$ cat config.mk
export PLATFORM = asap7
export DESIGN_NAME = wb_arbiter_flat
export DESIGN_NICKNAME = d
export VERILOG_FILES = /design/src/rtl/wb_arbiter_if.sv /design/src/rtl/wb_arbiter.sv /design/src/flat_wrapper.sv
export SDC_FILE = /design/constraint.sdc
export NUM_CORES = 1
export LEC_CHECK = 0
export BUFFER_PORTS_ARGS = -buffer_cell BUFx2_ASAP7_75t_R
export CAP_MARGIN = 20
export CORE_MARGIN = 1
export CORE_UTILIZATION = 47
export CORNER = TC
export CTS_CLUSTER_DIAMETER = 5
export DETAILED_ROUTE_END_ITERATION = 12
export GPL_TIMING_DRIVEN = 0
export PLACE_DENSITY = 0.81
export RECOVER_POWER = 25
export SKIP_LAST_GASP = 1
export SLEW_MARGIN = 20
export SYNTH_ARGS = -nofsm -noshare
export SYNTH_HDL_FRONTEND = slang
export SYNTH_SLANG_ARGS = --single-unit
export TNS_END_PERCENT = 10
$ cat constraint.sdc
# times in ps, capacitances in fF
create_clock -name clk -period 180 [get_ports clk]
set_input_delay 18 -clock clk [delete_from_list [all_inputs] [get_ports clk]]
set_output_delay 18 -clock clk [all_outputs]
set_load 1 [all_outputs]
$ cat src/rtl/wb_arbiter_if.sv
// Write-back port bundle: ALU request, secondary-unit handshake and register-file write port.
interface wb_arbiter_if #(
  parameter int DSIZE = 32
);
  logic             alu_valid;
  logic [4:0]       alu_waddr;
  logic [DSIZE-1:0] alu_data;
  logic             mul_valid;
  logic             mul_ready;
  logic [4:0]       mul_waddr;
  logic [DSIZE-1:0] mul_data;
  logic             rf_we;
  logic [4:0]       rf_waddr;
  logic [DSIZE-1:0] rf_wdata;
  logic             stall;

  modport master (
    output alu_valid, alu_waddr, alu_data, mul_valid, mul_waddr, mul_data,
    input  mul_ready, rf_we, rf_waddr, rf_wdata, stall
  );

  modport slave (
    input  alu_valid, alu_waddr, alu_data, mul_valid, mul_waddr, mul_data,
    output mul_ready, rf_we, rf_waddr, rf_wdata, stall
  );
endinterface

$ cat src/rtl/wb_arbiter.sv
// Write-back port arbiter: ALU has fixed priority, secondary results queue in a small FIFO.
// Define WB_ARB_BYPASS_EN to let a secondary result skip the empty FIFO when the port is idle.
module wb_arbiter #(
  parameter int DSIZE      = 32,
  parameter int DEPTH      = 2,
  parameter int STARVE_MAX = 4
) (
  input logic         clk,
  input logic         rst,
  wb_arbiter_if.slave bus
);
  localparam int         AW       = (DEPTH > 1) ? $clog2(DEPTH) : 1;
  localparam logic [AW:0] DEPTH_C  = (AW+1)'(DEPTH);
  localparam logic [3:0]  STARVE_C = 4'(STARVE_MAX);

  typedef enum logic {RUN, DRAIN} state_t;

  state_t           state, state_n;
  logic [4:0]       waddr_mem [DEPTH];
  logic [DSIZE-1:0] data_mem  [DEPTH];
  logic [AW-1:0]    wptr, rptr, wptr_n, rptr_n;
  logic [AW:0]      count, count_n;
  logic [3:0]       starve_cnt, starve_n;
  logic             vld_p1, vld_n;
  logic [4:0]       waddr_p1, waddr_n;
  logic [DSIZE-1:0] wdata_p1, wdata_n;
  logic             nonempty, xfer, push, pop, bypass;

  function automatic logic [3:0] sat_inc(input logic [3:0] v);
    return (v == 4'hF) ? v : v + 4'd1;
  endfunction

  assign bus.mul_ready = !rst && (count < DEPTH_C);
  assign bus.rf_we     = vld_p1;
  assign bus.rf_waddr  = waddr_p1;
  assign bus.rf_wdata  = wdata_p1;
  assign bus.stall     = (state == DRAIN);

  always_comb begin
    nonempty = (count != '0);
    xfer     = bus.mul_valid && bus.mul_ready;
    pop      = !bus.alu_valid && nonempty;
`ifdef WB_ARB_BYPASS_EN
    bypass   = !bus.alu_valid && !nonempty && xfer;
`else
    bypass   = 1'b0;
`endif
    push     = xfer && !bypass;

    vld_n   = 1'b0;
    waddr_n = waddr_p1;
    wdata_n = wdata_p1;
    if (bus.alu_valid) begin
      vld_n   = 1'b1;
      waddr_n = bus.alu_waddr;
      wdata_n = bus.alu_data;
    end else if (pop) begin
      vld_n   = 1'b1;
      waddr_n = waddr_mem[rptr];
      wdata_n = data_mem[rptr];
    end else if (bypass) begin
      vld_n   = 1'b1;
      waddr_n = bus.mul_waddr;
      wdata_n = bus.mul_data;
    end

    wptr_n  = push ? wptr + AW'(1) : wptr;
    rptr_n  = pop  ? rptr + AW'(1) : rptr;
    count_n = count;
    if (push && !pop)      count_n = count + (AW+1)'(1);
    else if (pop && !push) count_n = count - (AW+1)'(1);

    // Counter only runs while the head is waiting behind ALU writes.
    if (pop || !nonempty)  starve_n = '0;
    else if (bus.alu_valid) starve_n = sat_inc(starve_cnt);
    else                   starve_n = starve_cnt;

    state_n = state;
    case (state)
      RUN:     if (starve_cnt >= STARVE_C && !pop) state_n = DRAIN;
      DRAIN:   if (pop) state_n = RUN;
      default: state_n = RUN;
    endcase
  end

  // Stage p1: registered write port and arbitration state
  always_ff @(posedge clk) begin
    if (rst) begin
      state      <= RUN;
      count      <= '0;
      wptr       <= '0;
      rptr       <= '0;
      starve_cnt <= '0;
      vld_p1     <= 1'b0;
      waddr_p1   <= '0;
      wdata_p1   <= '0;
    end else begin
      state      <= state_n;
      count      <= count_n;
      wptr       <= wptr_n;
      rptr       <= rptr_n;
      starve_cnt <= starve_n;
      vld_p1     <= vld_n;
      waddr_p1   <= waddr_n;
      wdata_p1   <= wdata_n;
    end
  end

  always_ff @(posedge clk) begin
    if (push) begin
      waddr_mem[wptr] <= bus.mul_waddr;
      data_mem[wptr]  <= bus.mul_data;
    end
  end
endmodule
$ cat src/flat_wrapper.sv
// flat-port wrapper written by rule: the top's interface ports become plain ports
module wb_arbiter_flat 
#(
  parameter int DSIZE      = 32,
  parameter int DEPTH      = 2,
  parameter int STARVE_MAX = 4
)
  (clk, rst, bus_alu_valid, bus_alu_waddr, bus_alu_data, bus_mul_valid, bus_mul_waddr, bus_mul_data, bus_mul_ready, bus_rf_we, bus_rf_waddr, bus_rf_wdata, bus_stall);
  wb_arbiter_if #(.DSIZE(DSIZE)) bus_i ();
  input logic clk;
  input logic rst;
  input wire logic [$bits(bus_i.alu_valid)-1:0] bus_alu_valid;
  input wire logic [$bits(bus_i.alu_waddr)-1:0] bus_alu_waddr;
  input wire logic [$bits(bus_i.alu_data)-1:0] bus_alu_data;
  input wire logic [$bits(bus_i.mul_valid)-1:0] bus_mul_valid;
  input wire logic [$bits(bus_i.mul_waddr)-1:0] bus_mul_waddr;
  input wire logic [$bits(bus_i.mul_data)-1:0] bus_mul_data;
  output wire logic [$bits(bus_i.mul_ready)-1:0] bus_mul_ready;
  output wire logic [$bits(bus_i.rf_we)-1:0] bus_rf_we;
  output wire logic [$bits(bus_i.rf_waddr)-1:0] bus_rf_waddr;
  output wire logic [$bits(bus_i.rf_wdata)-1:0] bus_rf_wdata;
  output wire logic [$bits(bus_i.stall)-1:0] bus_stall;
  assign bus_i.alu_valid = bus_alu_valid;
  assign bus_i.alu_waddr = bus_alu_waddr;
  assign bus_i.alu_data = bus_alu_data;
  assign bus_i.mul_valid = bus_mul_valid;
  assign bus_i.mul_waddr = bus_mul_waddr;
  assign bus_i.mul_data = bus_mul_data;
  assign bus_mul_ready = bus_i.mul_ready;
  assign bus_rf_we = bus_i.rf_we;
  assign bus_rf_waddr = bus_i.rf_waddr;
  assign bus_rf_wdata = bus_i.rf_wdata;
  assign bus_stall = bus_i.stall;
  wb_arbiter #(.DSIZE(DSIZE), .DEPTH(DEPTH), .STARVE_MAX(STARVE_MAX)) u_core (.clk(clk), .rst(rst), .bus(bus_i));
endmodule
== Word level (Yosys, flattened, before mapping) ==
Memories as Yosys holds them, arrays and structs flattened. A register that Yosys moved wholly into a read port is not among the register bits.
Index checks and enable logic that the tools add are counted.

* Register bits after elaboration: 47
* Bits in writable memories: 74
* Input port bits: 78
* Output and inout port bits: 40
* Logic and storage cells: 54
* Memories: 2

{| class="wikitable"
|+ Memory list
! memory !! depth !! width !! read ports !! clocked after Yosys merged registers in !! write ports !! RTL line !! text
|-
| u_core.data_mem || 2 || 32 || 1 || 1 || 1 || wb_arbiter.sv:20 || <nowiki>logic [DSIZE-1:0] data_mem [DEPTH];</nowiki>
|-
| u_core.waddr_mem || 2 || 5 || 1 || 1 || 1 || wb_arbiter.sv:19 || <nowiki>logic [4:0] waddr_mem [DEPTH];</nowiki>
|}

* Add/subtract/negate cells: 5
* Magnitude comparators: 2
* Eq/ne operators: 1
* Mux-type cells: 17
* Bitwise logic cells: 2
* Reductions and logical operators: 17

{| class="wikitable"
|+ Operators with widths
! operator !! count
|-
| 32-bit 2-to-1 mux || 2
|-
| 1-bit 2-to-1 mux || 10
|-
| 5-bit 2-to-1 mux || 2
|-
| 1-bit logical AND || 6
|-
| 2-bit nonzero test || 3
|-
| 1-bit logical NOT || 5
|-
| 4-bit by 1-bit adder with 4-bit output, second input constant || 1
|-
| 4-bit equality test, second input constant || 1
|-
| 4-bit by 3-bit >= comparator with 1-bit output, second input constant || 1
|-
| 2-bit 2-to-1 mux || 2
|-
| 1-bit adder, second input constant || 2
|-
| 2-bit by 1-bit adder with 2-bit output, second input constant || 1
|-
| 2-bit < comparator, second input constant || 1
|-
| 1-bit inverter || 2
|-
| 1-bit one-hot mux with 2 select lines || 1
|-
| 2-bit AND reduction || 1
|-
| 2-bit OR reduction || 1
|-
| 2-bit by 1-bit subtractor with 2-bit output, second input constant || 1
|-
| 1-bit logical OR || 1
|}

== Logic depth before layout (Yosys ltp) ==
Gate-level depths: netlist (run 1).

* Depth in word-level cells: 7
* Mapped depth: 6
* Depth with buffers taken out: 3

== Worst setup path after synthesis (run 1) ==
Ideal clock, no wire load.

* Path type: register to register
* Start: register u_core.count[1]
* End: memory u_core.data_mem[1][10]
* Setup time: 17.4 ps
* Data arrival time: 184.4 ps
* Path slack: -21.8 ps
* Stages on the path, launching flop included: 7
* Cell sequence: DFFHQNx1 -> BUFx6f -> AND2x4 -> AND3x1 -> BUFx6f -> BUFx6f -> OA21x2

* Word-level cells in the longest chain between the ends: 5

{| class="wikitable"
|+ Ends and longest elaborated chain
! element !! RTL line !! text
|-
| from (decl) || wb_arbiter.sv:22 || <nowiki>logic [AW:0] count, count_n;</nowiki>
|-
| from (signal assigned) || wb_arbiter.sv:99 || <nowiki>count <= count_n;</nowiki>
|-
| 2-bit < comparator || wb_arbiter.sv:33 || <nowiki>assign bus.mul_ready = !rst && (count < DEPTH_C);</nowiki>
|-
| 1-bit logical AND || wb_arbiter.sv:33 ||
|-
| 1-bit logical AND || wb_arbiter.sv:41 || <nowiki>xfer = bus.mul_valid && bus.mul_ready;</nowiki>
|-
| 1-bit 2-to-1 mux || wb_arbiter.sv:110 || <nowiki>if (push) begin</nowiki>
|-
| 1-bit 2-to-1 mux (not written as such) || wb_arbiter.sv:112 || <nowiki>data_mem[wptr] <= bus.mul_data;</nowiki>
|-
| to (decl) || wb_arbiter.sv:20 ||
|}

No other way between the ends.

== Final worst setup path (run 1) ==
* Start: register u_core.count[1]
* End: memory u_core.data_mem[1][30]

The elaborated chain is that of the path after synthesis.

==> metrics.log, run 1 <==
[metrics] Crit path arrival time: 288 ps
[metrics] endpoint of the most critical register-to-register path: u_core.data_mem[1][30]$_DFFE_PP_
[metrics] path length in cells of the critical path: 6
[metrics] cell area after synthesis: 84.0 um^2
[metrics] Design Area, Final: 114 um^2
[metrics] Warnings, synthesis: 1
[metrics] share of synthesized area occupied by flip-flops and latches: 42.4%
[metrics] number of CTS-inserted buffers: 17
[metrics] worst-case headroom to the max-slew limit: 80.3%
[metrics] setup violators final: 156
[metrics] final routed DRC violation total: 0
[metrics] internal power summed over all cells: 2.06 mW
[metrics] global routing usage summed across all routing layers: 11.0%
[metrics] via/cell ratio: 6.62
[metrics] critical setup path kind: flop to flop
[metrics] Cells after Synth: 678
[metrics] Crit path largest cell delay: 54 ps
[metrics] Crit path max-delay family: buffers and inverters
[metrics] largest net degree at the start of global routing: 17
[metrics] unrepaired setup endpoints after global routing: true
[metrics] total wire length: 2070 um
[metrics] Clk Tree Root Cell: BUFx4_ASAP7_75t_R
[metrics] TritonCTS clock tree: built
[metrics] startpoint type of the worst setup path: flop
[metrics] worst-skew pair later-pin latency: 84 ps
[metrics] first-pass GRT wire length: 3250 um
[metrics] clock transition at the registers of the reported paths: 14 ps
[metrics] DPL Wire Length: 1340 um
[metrics] Inserted Diodes: 0
[metrics] DR iter-0 viols: 107
[metrics] number of cell rows: 49
[metrics] top-level port count: 118
[metrics] number of distinct library cell variants in the gate-level netlist after synthesis: 25
[metrics] cell count after placement: 892
[metrics] die span in x: 15.4 um
[metrics] Sw Ratio: 25.1%
[metrics] total cell area at the placement stage: 95.3 um^2
[metrics] Post-DRT Antenna Nets: 0
[metrics] combined buffer and inverter count along the critical path: 3
[metrics] average wire length per cell after detail routing: 1.90 um
[metrics] biggest fanout along the worst timing path: 10
[metrics] Min-Delay Startpoint: bus_mul_data[6]
[metrics] FMAX: 4580 MHz
[metrics] peak ir drop on the vdd network: 7.24 mV
[metrics] slowest CP cell: DFFHQNx1_ASAP7_75t_R
[metrics] fraction of layout instances using a drive strength above 1: 55.8%
[metrics] post-route setup slack: -38.1 ps
[metrics] # port buffers: 116
[metrics] launching element of the worst setup path: u_core.count[1]$_SDFFE_PP0P_
[metrics] Worst Reg-to-Reg Cells: 6
[metrics] maximum clock insertion buffer count: 2
[metrics] count of state elements after synthesis: 122
[metrics] total net switching power: 0.691 mW
[metrics] Worst R2R Start: u_core.count[1]$_SDFFE_PP0P_
[metrics] Final Hold Fails: 0
[metrics] via count of the first global-routing pass: 6868
[metrics] worst min-delay path category: input pin to flop
[metrics] Avg Synthesized Cell Area: 0.124 um^2
[metrics] Final period util: 121%
[metrics] clock skew: 4.56 ps
[metrics] final critical path time including I/O delays and setup: 218 ps
[metrics] most numerous cell on the critical path: BUFx6f_ASAP7_75t_R
[metrics] die area: 236 um^2
[metrics] number of max-capacitance violations reported: 0
[metrics] layout overhead on the synthesized area: 36.0%
[metrics] final estimated routing congestion in global placement: 0.540
[metrics] Final Core Density: 64.7%
[metrics] CP Capture Point: u_core.data_mem[1][30]$_DFFE_PP_
[metrics] overall via count from detail_route: 7203
[metrics] fraction of power consumed by the clock network: 34.3%
[metrics] grt ovf: 0
[metrics] combinational power share: 24.5%
[metrics] worst-case register-to-register setup slack: -38 ps
[metrics] required time at the endpoint of the critical path: 249 ps
[metrics] height of the die: 15.4 um
[metrics] total number of clock tree sinks: 122
[metrics] final-report max-slew violation count: 0
[metrics] Mapped Nets: 756
[metrics] relative contribution of sequential cells to total power: 41.3%
[metrics] run status: finished with violations
[metrics] kind of end point of the critical path: flop
[metrics] final-layout setup total negative slack: -3447 ps
[metrics] CTS HTree Levels: 4
[metrics] power density cells: 24100 mW/mm^2
[metrics] Lkg Pwr: 104 nW
[metrics] slew of the pin with the lowest slew margin: 63.0 ps
[metrics] non-filler cells, final: 1088
[metrics] area of the placeable core: 176 um^2
[metrics] Starting Density: 47.6%
[metrics] violations in the final reports: setup timing
[metrics] drt first pass iters: 4
[metrics] net total in the final layout: 1056
[metrics] chain of cells forming the critical path: BUFx6f -> AND2x4 -> AND3x1 -> BUFx6f -> BUFx12f -> OA21x2
==> power groups by stage <==
stage / clock network, mW / logic (mW) / registers, mW
after floorplan: 0 / 0.485 / 1.15
after global placement: 0 / 0.588 / 1.16
after detailed placement: 0 / 0.593 / 1.16
after CTS: 0.943 / 0.657 / 1.14
after global routing: 0.971 / 0.706 / 1.14
final: 0.943 / 0.673 / 1.14
==> cells in the final DEF (no fill, tap or decap), types with 3 or more instances in the layout <==
master / count
OR3x1_ASAP7_75t_R: 4
AOI21x1_ASAP7_75t_R: 3
BUFx4f_ASAP7_75t_R: 11
BUFx3_ASAP7_75t_R: 11
AND2x2_ASAP7_75t_R: 5
OR4x1_ASAP7_75t_R: 39
AO21x1_ASAP7_75t_R: 66
AND4x1_ASAP7_75t_R: 37
AND3x1_ASAP7_75t_R: 4
BUFx10_ASAP7_75t_R: 21
DFFHQNx1_ASAP7_75t_R: 122
BUFx6f_ASAP7_75t_R: 16
BUFx12f_ASAP7_75t_R: 5
NAND2x1_ASAP7_75t_R: 39
OA211x2_ASAP7_75t_R: 40
AO21x2_ASAP7_75t_R: 10
OA21x2_ASAP7_75t_R: 113
BUFx2_ASAP7_75t_R: 307
INVx1_ASAP7_75t_R: 121
==> flip-flops by register name (all words and copies together), names as in the netlist, named ones only <==
name,cells
u_core.bus.rf_waddr,5
u_core.bus.rf_wdata,32
u_core.bus.rf_we,1
u_core.bus.stall,1
u_core.count,2
u_core.data_mem,64
u_core.rptr,1
u_core.starve_cnt,4
u_core.waddr_mem,10
u_core.wptr,1
==> synth_stat cells <==
library cell | instances | area share, %
AND2x2_ASAP7_75t_R | 6 | 0.62
AND2x4_ASAP7_75t_R | 1 | 0.17
AND3x1_ASAP7_75t_R | 4 | 0.42
AND4x1_ASAP7_75t_R | 37 | 4.5
AO21x1_ASAP7_75t_R | 66 | 6.9
AO21x2_ASAP7_75t_R | 10 | 1.2
AOI21x1_ASAP7_75t_R | 3 | 0.42
BUFx2_ASAP7_75t_R | 37 | 3.2
BUFx3_ASAP7_75t_R | 7 | 0.73
BUFx4f_ASAP7_75t_R | 6 | 0.83
BUFx6f_ASAP7_75t_R | 14 | 2.4
DFFHQNx1_ASAP7_75t_R | 122 | 42
INVx1_ASAP7_75t_R | 121 | 6.3
INVx2_ASAP7_75t_R | 1 | 0.069
NAND2x1_ASAP7_75t_R | 39 | 4.1
NAND2x2_ASAP7_75t_R | 1 | 0.17
NOR2x1_ASAP7_75t_R | 2 | 0.21
OA211x2_ASAP7_75t_R | 40 | 5.6
OA21x2_ASAP7_75t_R | 113 | 14
OA31x2_ASAP7_75t_R | 1 | 0.26
OR3x1_ASAP7_75t_R | 4 | 0.42
OR4x1_ASAP7_75t_R | 39 | 4.7
OR5x1_ASAP7_75t_R | 1 | 0.14
XNOR2x2_ASAP7_75t_R | 2 | 0.38
XOR2x2_ASAP7_75t_R | 1 | 0.19
==> through the flow <==
stage / power (mW) / worst slack (ps) / hold slack (ps)
floorplan: 1.64 / -21.8 / 38.3
global placement: 1.74 / -33.4 / 57.1
detailed placement: 1.75 / -34.0 / 57.8
CTS: 2.74 / -39.6 / 2.74
global route: 2.82 / -47.1 / 0.232
finish: 2.75 / -38.1 / 4.41
==> timing repair <==
item | CTS | global route
hold endpoints to repair | 117 | 1
pin swaps | 0 | 3
hold buffers | 154 | 1
gates resized for setup | 8 | 9
setup buffers | 2 | 5
gates cloned | 1 | 2
endpoints found under the setup margin | 157 | 158
==> layer usage <==
metal / track usage, % / part of all wire [%] / wire length (um)
M7: 0 / 0 / 0
M5: 2.82 / 3.0 / 63
M6: 0 / 0 / 0
M3: 22.6 / 49 / 1010
M2: 23.9 / 37 / 766
M4: 4.17 / 11 / 229
==> kinds of logic (layout without fill, tap and decap cells) <==
kind of cell           after synthesis  in the layout  synth area share [%]
flip-flops                         122            122                  42.4
XOR/XNOR                             3              3                 0.573
buffers and inverters              186            498                  13.6
AND/OR/NAND/NOR                    134            134                  15.4
AO/OA/AOI/OAI                      233            233                  28.1
==> layout make-up <==
| type | instances | area [um^2] |
|---|---|---|
| Inverter | 122 | 5.35 |
| Fill cell | 887 | 62.3 |
| Timing Repair Buffer | 281 | 21.0 |
| Multi-Input combinational cell | 370 | 37.1 |
| Tap cell | 98 | 2.86 |
| Clock buffer | 29 | 5.44 |
| Buffer | 64 | 6.75 |
| Clock inverter | 2 | 0.146 |
| Sequential cell | 122 | 35.6 |
==> worst min path at each step <==
| stage | end | slack, ps | cells past startpoint |
|---|---|---|---|
| global placement | u_core.data_mem[0][24]$_DFFE_PP_ | 57 | 3 |
| global route | u_core.data_mem[0][27]$_DFFE_PP_ | 0.2 | 5 |
| floorplan | u_core.data_mem[0][29]$_DFFE_PP_ | 38 | 2 |
| CTS | u_core.data_mem[0][0]$_DFFE_PP_ | 3 | 5 |
| detailed placement | u_core.data_mem[0][21]$_DFFE_PP_ | 58 | 3 |
| finish | u_core.data_mem[0][6]$_DFFE_PP_ | 4 | 5 |
==> worst reg2reg max path: cells and delay by family, from the launching register on <==
kind | cells | stage delay [ps]
flops | 1 | 54
buf+inv | 3 | 74
simple gates | 2 | 53
compound gates | 1 | 24
No activity file was read; power rests on OpenSTA's default activity.
==> run 2: changes to the inputs <==
--- a/config.mk
+++ b/config.mk
@@ -6,14 +6,13 @@
 export NUM_CORES = 1
 export LEC_CHECK = 0
 export BUFFER_PORTS_ARGS = -buffer_cell BUFx2_ASAP7_75t_R
-export CAP_MARGIN = 20
 export CORE_MARGIN = 1
 export CORE_UTILIZATION = 47
 export CORNER = TC
 export CTS_CLUSTER_DIAMETER = 5
 export DETAILED_ROUTE_END_ITERATION = 12
 export GPL_TIMING_DRIVEN = 0
-export PLACE_DENSITY = 0.81
+export PLACE_DENSITY = 0.73
 export RECOVER_POWER = 25
 export SKIP_LAST_GASP = 1
 export SLEW_MARGIN = 20
==> run 2 against run 1 <==
Effect of this change:
- the run still ends with setup timing unresolved
- maximum frequency increased by 1.7%
- sequential power about the same
- die area did not move
- register-to-register slack gained 7 ps
- sequential cell count stayed put
- clock power rose by 2%
- design area rose by 0.84%
- sequential share of layout area down 0.26 points
- first-iteration DRC count grew 30%
- global-route usage is 0.18 points higher
==> metrics.log, run 2 (synthesis gave the netlist of run 1 again) <==
[metrics] post-route setup slack: -34.5 ps (+3.63 ps)
[metrics] non-filler cells, final: 1092 (+0.37%)
[metrics] TritonCTS clock tree: built
[metrics] critical setup path kind: flop to primary output
[metrics] Final Hold Fails: 0 (unchanged)
[metrics] net total in the final layout: 1059 (+0.28%)
[metrics] violations in the final reports: setup timing
[metrics] power density cells: 24200 mW/mm^2 (+0.28%)
[metrics] die area: 236 um^2 (unchanged)
[metrics] DR iter-0 viols: 139 (+30%)
[metrics] worst hold path endpoint: u_core.data_mem[0][6]$_DFFE_PP_
[metrics] biggest fanout along the worst timing path: 7 (-3)
[metrics] Clk Tree Root Cell: BUFx4_ASAP7_75t_R
[metrics] grt ovf: 0 (unchanged)
[metrics] Worst Reg-to-Reg Cells: 6 (unchanged)
[metrics] setup violators final: 158 (+1.3%)
[metrics] endpoint of the most critical register-to-register path: u_core.data_mem[1][27]$_DFFE_PP_
[metrics] global routing usage summed across all routing layers: 11.2% (+0.18 points)
[metrics] Crit path arrival time: 197 ps (-91 ps)
[metrics] worst-skew pair later-pin latency: 84 ps (about the same)
[metrics] register with the most flip-flops: u_core.data_mem
[metrics] global routing's busiest layer: M2
[metrics] worst-case register-to-register setup slack: -31 ps (+7 ps)
[metrics] # port buffers: 116 (unchanged)
[metrics] required time at the endpoint of the critical path: 162 ps (-87 ps)
[metrics] number of max-capacitance violations reported: 0 (unchanged)
[metrics] slew of the pin with the lowest slew margin: 61.3 ps (-1.64 ps)
[metrics] drt first pass iters: 3 (-1)
[metrics] DPL Wire Length: 1410 um (+4.8%)
[metrics] most frequent cells in the layout: BUFx2_ASAP7_75t_R, DFFHQNx1_ASAP7_75t_R, INVx1_ASAP7_75t_R
[metrics] most common library cell in the layout ignoring fill and taps: BUFx2_ASAP7_75t_R
[metrics] Worst R2R Start: u_core.count[1]$_SDFFE_PP0P_
[metrics] final critical path time including I/O delays and setup: 215 ps (-3.63 ps)
[metrics] top-level port count: 118 (unchanged)
[metrics] maximum clock insertion buffer count: 2 (unchanged)
[metrics] Sw Ratio: 24.7% (-0.41 points)
[metrics] kind of end point of the critical path: primary output
[metrics] via count of the first global-routing pass: 7240 (+5.4%)
[metrics] total number of clock tree sinks: 122 (unchanged)
[metrics] final estimated routing congestion in global placement: 0.533 (-1.2%)
[metrics] unrepaired setup endpoints after global routing: true
[metrics] flip-flop count of the largest register after layout: 64 (unchanged)
[metrics] fraction of power consumed by the clock network: 34.6% (+0.3 points)
[metrics] Post-DRT Antenna Nets: 0 (unchanged)
[metrics] fraction of layout instances using a drive strength above 1: 55.9% (+0.18 points)
[metrics] final-report max-slew violation count: 0 (unchanged)
[metrics] worst-case headroom to the max-slew limit: 80.8% (+0.51 points)
[metrics] number of CTS-inserted buffers: 17 (unchanged)
[metrics] die span in x: 15.4 um (unchanged)
[metrics] worst min-delay path category: input pin to flop
[metrics] first-pass GRT wire length: 3340 um (+2.6%)
[metrics] Final period util: 119% (-2.0 points)
[metrics] clock transition at the registers of the reported paths: 15 ps (about the same)
[metrics] GRT M3 Usage: 23.3% (+0.75 points)
[metrics] combinational power share: 24.6% (about the same)
[metrics] global-route track usage on M2: 24.0% (+0.054 points)
[metrics] FMAX: 4660 MHz (+1.7%)
[metrics] overall via count from detail_route: 7286 (+1.2%)
[metrics] number of cell rows: 49 (unchanged)
[metrics] CTS HTree Levels: 4 (unchanged)
[metrics] final routed DRC violation total: 0 (unchanged)
[metrics] worst hold path cell count: 5 (unchanged)
[metrics] peak ir drop on the vdd network: 9.92 mV (+37%)
[metrics] relative contribution of sequential cells to total power: 40.8% (-0.5 points)
[metrics] total design power: 2.78 mW (+1.1%)
[metrics] internal power summed over all cells: 2.10 mW (+1.7%)
[metrics] Inserted Diodes: 0 (unchanged)
[metrics] area of the placeable core: 176 um^2 (unchanged)
[metrics] height of the die: 15.4 um (unchanged)
[metrics] M4 demand-to-capacity share in global routing: 3.78% (-0.39 points)
[metrics] layout overhead on the synthesized area: 37.1%
[metrics] Starting Density: 47.6% (unchanged)
[metrics] clock skew: 4.88 ps (+0.320 ps)
[metrics] largest net degree at the start of global routing: 17 (unchanged)
[metrics] Lkg Pwr: 106 nW (+1.6%)
[metrics] total net switching power: 0.687 mW (-0.54%)
[metrics] via/cell ratio: 6.67 (+0.78%)
[metrics] total wire length: 2100 um (+1.4%)
[metrics] Min-Delay Startpoint: bus_mul_data[6]
[metrics] run status: finished with violations
[metrics] cell count after placement: 892 (unchanged)
[metrics] average wire length per cell after detail routing: 1.92 um (+0.98%)
[metrics] startpoint type of the worst setup path: flop
==> run 2: cell types whose count changed in the layout (fill, tap and decap cells not counted) <==
cell	previous run	this run
BUFx10_ASAP7_75t_R	21	22
BUFx4f_ASAP7_75t_R	11	8
BUFx4_ASAP7_75t_R	2	1
BUFx3_ASAP7_75t_R	11	15
BUFx6f_ASAP7_75t_R	16	17
INVx3_ASAP7_75t_R	2	1
BUFx12f_ASAP7_75t_R	5	8
==> run 2: how the worst max path moves through the flow <==
stage                                            start                                    to  slack, ps  depth (start not counted)
after floorplan           u_core.count[1]$_SDFFE_PP0P_      u_core.data_mem[1][10]$_DFFE_PP_        -22                          6
after global placement    u_core.count[1]$_SDFFE_PP0P_       u_core.data_mem[1][7]$_DFFE_PP_        -33                          6
after detailed placement  u_core.count[0]$_SDFFE_PP0P_  u_core.bus.rf_wdata[18]$_SDFFE_PP0P_        -34                          6
after CTS                 u_core.count[1]$_SDFFE_PP0P_                         bus_mul_ready        -37                          3
after global routing      u_core.count[1]$_SDFFE_PP0P_                         bus_mul_ready        -42                          3
final                     u_core.count[1]$_SDFFE_PP0P_                         bus_mul_ready        -35                          3
==> run 2: per-layer routing <==
layer	vias up	wire length (um)
M6	0	0
M5	0	65
M3	473	1040
M1	2902	-
M7	-	0
M4	77	230
M2	3834	766
==> run 2: layout make-up <==
| cell class | count | area, um^2 |
|---|---|---|
| plain buffers | 64 | 7.22 |
| clock buffers | 31 | 5.72 |
| clock inverters | 1 | 0.0729 |
| fillers | 914 | 61.3 |
| inverters | 122 | 5.35 |
| multi-input cells | 370 | 37.1 |
| flip-flops and latches | 122 | 35.6 |
| well taps | 98 | 2.86 |
| repair buffers | 284 | 21.3 |
==> run 2: per-stage QoR <==
stage	setup TNS (ps)	utilization [%]	setup slack (ps)	area (um^2)	hold slack (ps)
finish	-3062	65.3	-34.5	115	5.58
CTS	-3118	64.7	-36.7	114	0.133
global route	-3928	65.3	-42.1	115	1.62
detailed placement	-2964	54.0	-34.5	95.3	57.8
global placement	-2804	54.0	-32.8	95.3	57.5
floorplan	-1539	-	-21.8	84.0	38.3
==> run 2: what timing repair did <==
item                                   4_1_cts  5_1_grt
hold buffers                               154        2
setup buffers                                8        3
resized for setup                           15       13
setup endpoints to repair                  156      159
endpoints found under the hold margin      117        2
cloned                                       1        0
pin swaps                                    1        0
==> run 2: critical path, stage by stage (launching register included) <==
cell	delay [ps]
DFFHQNx1_ASAP7_75t_R	52
BUFx6f_ASAP7_75t_R	26
AND2x4_ASAP7_75t_R	21
BUFx6f_ASAP7_75t_R	15
==> run 2: power groups by stage <==
stage	Combinational, mW	Sequential, mW	Clock [mW]
2_1_floorplan	0.485	1.15	0
3_3_place_gp	0.587	1.16	0
3_5_place_dp	0.595	1.16	0
4_1_cts	0.669	1.14	0.965
5_1_grt	0.716	1.14	0.993
6_report	0.683	1.14	0.963
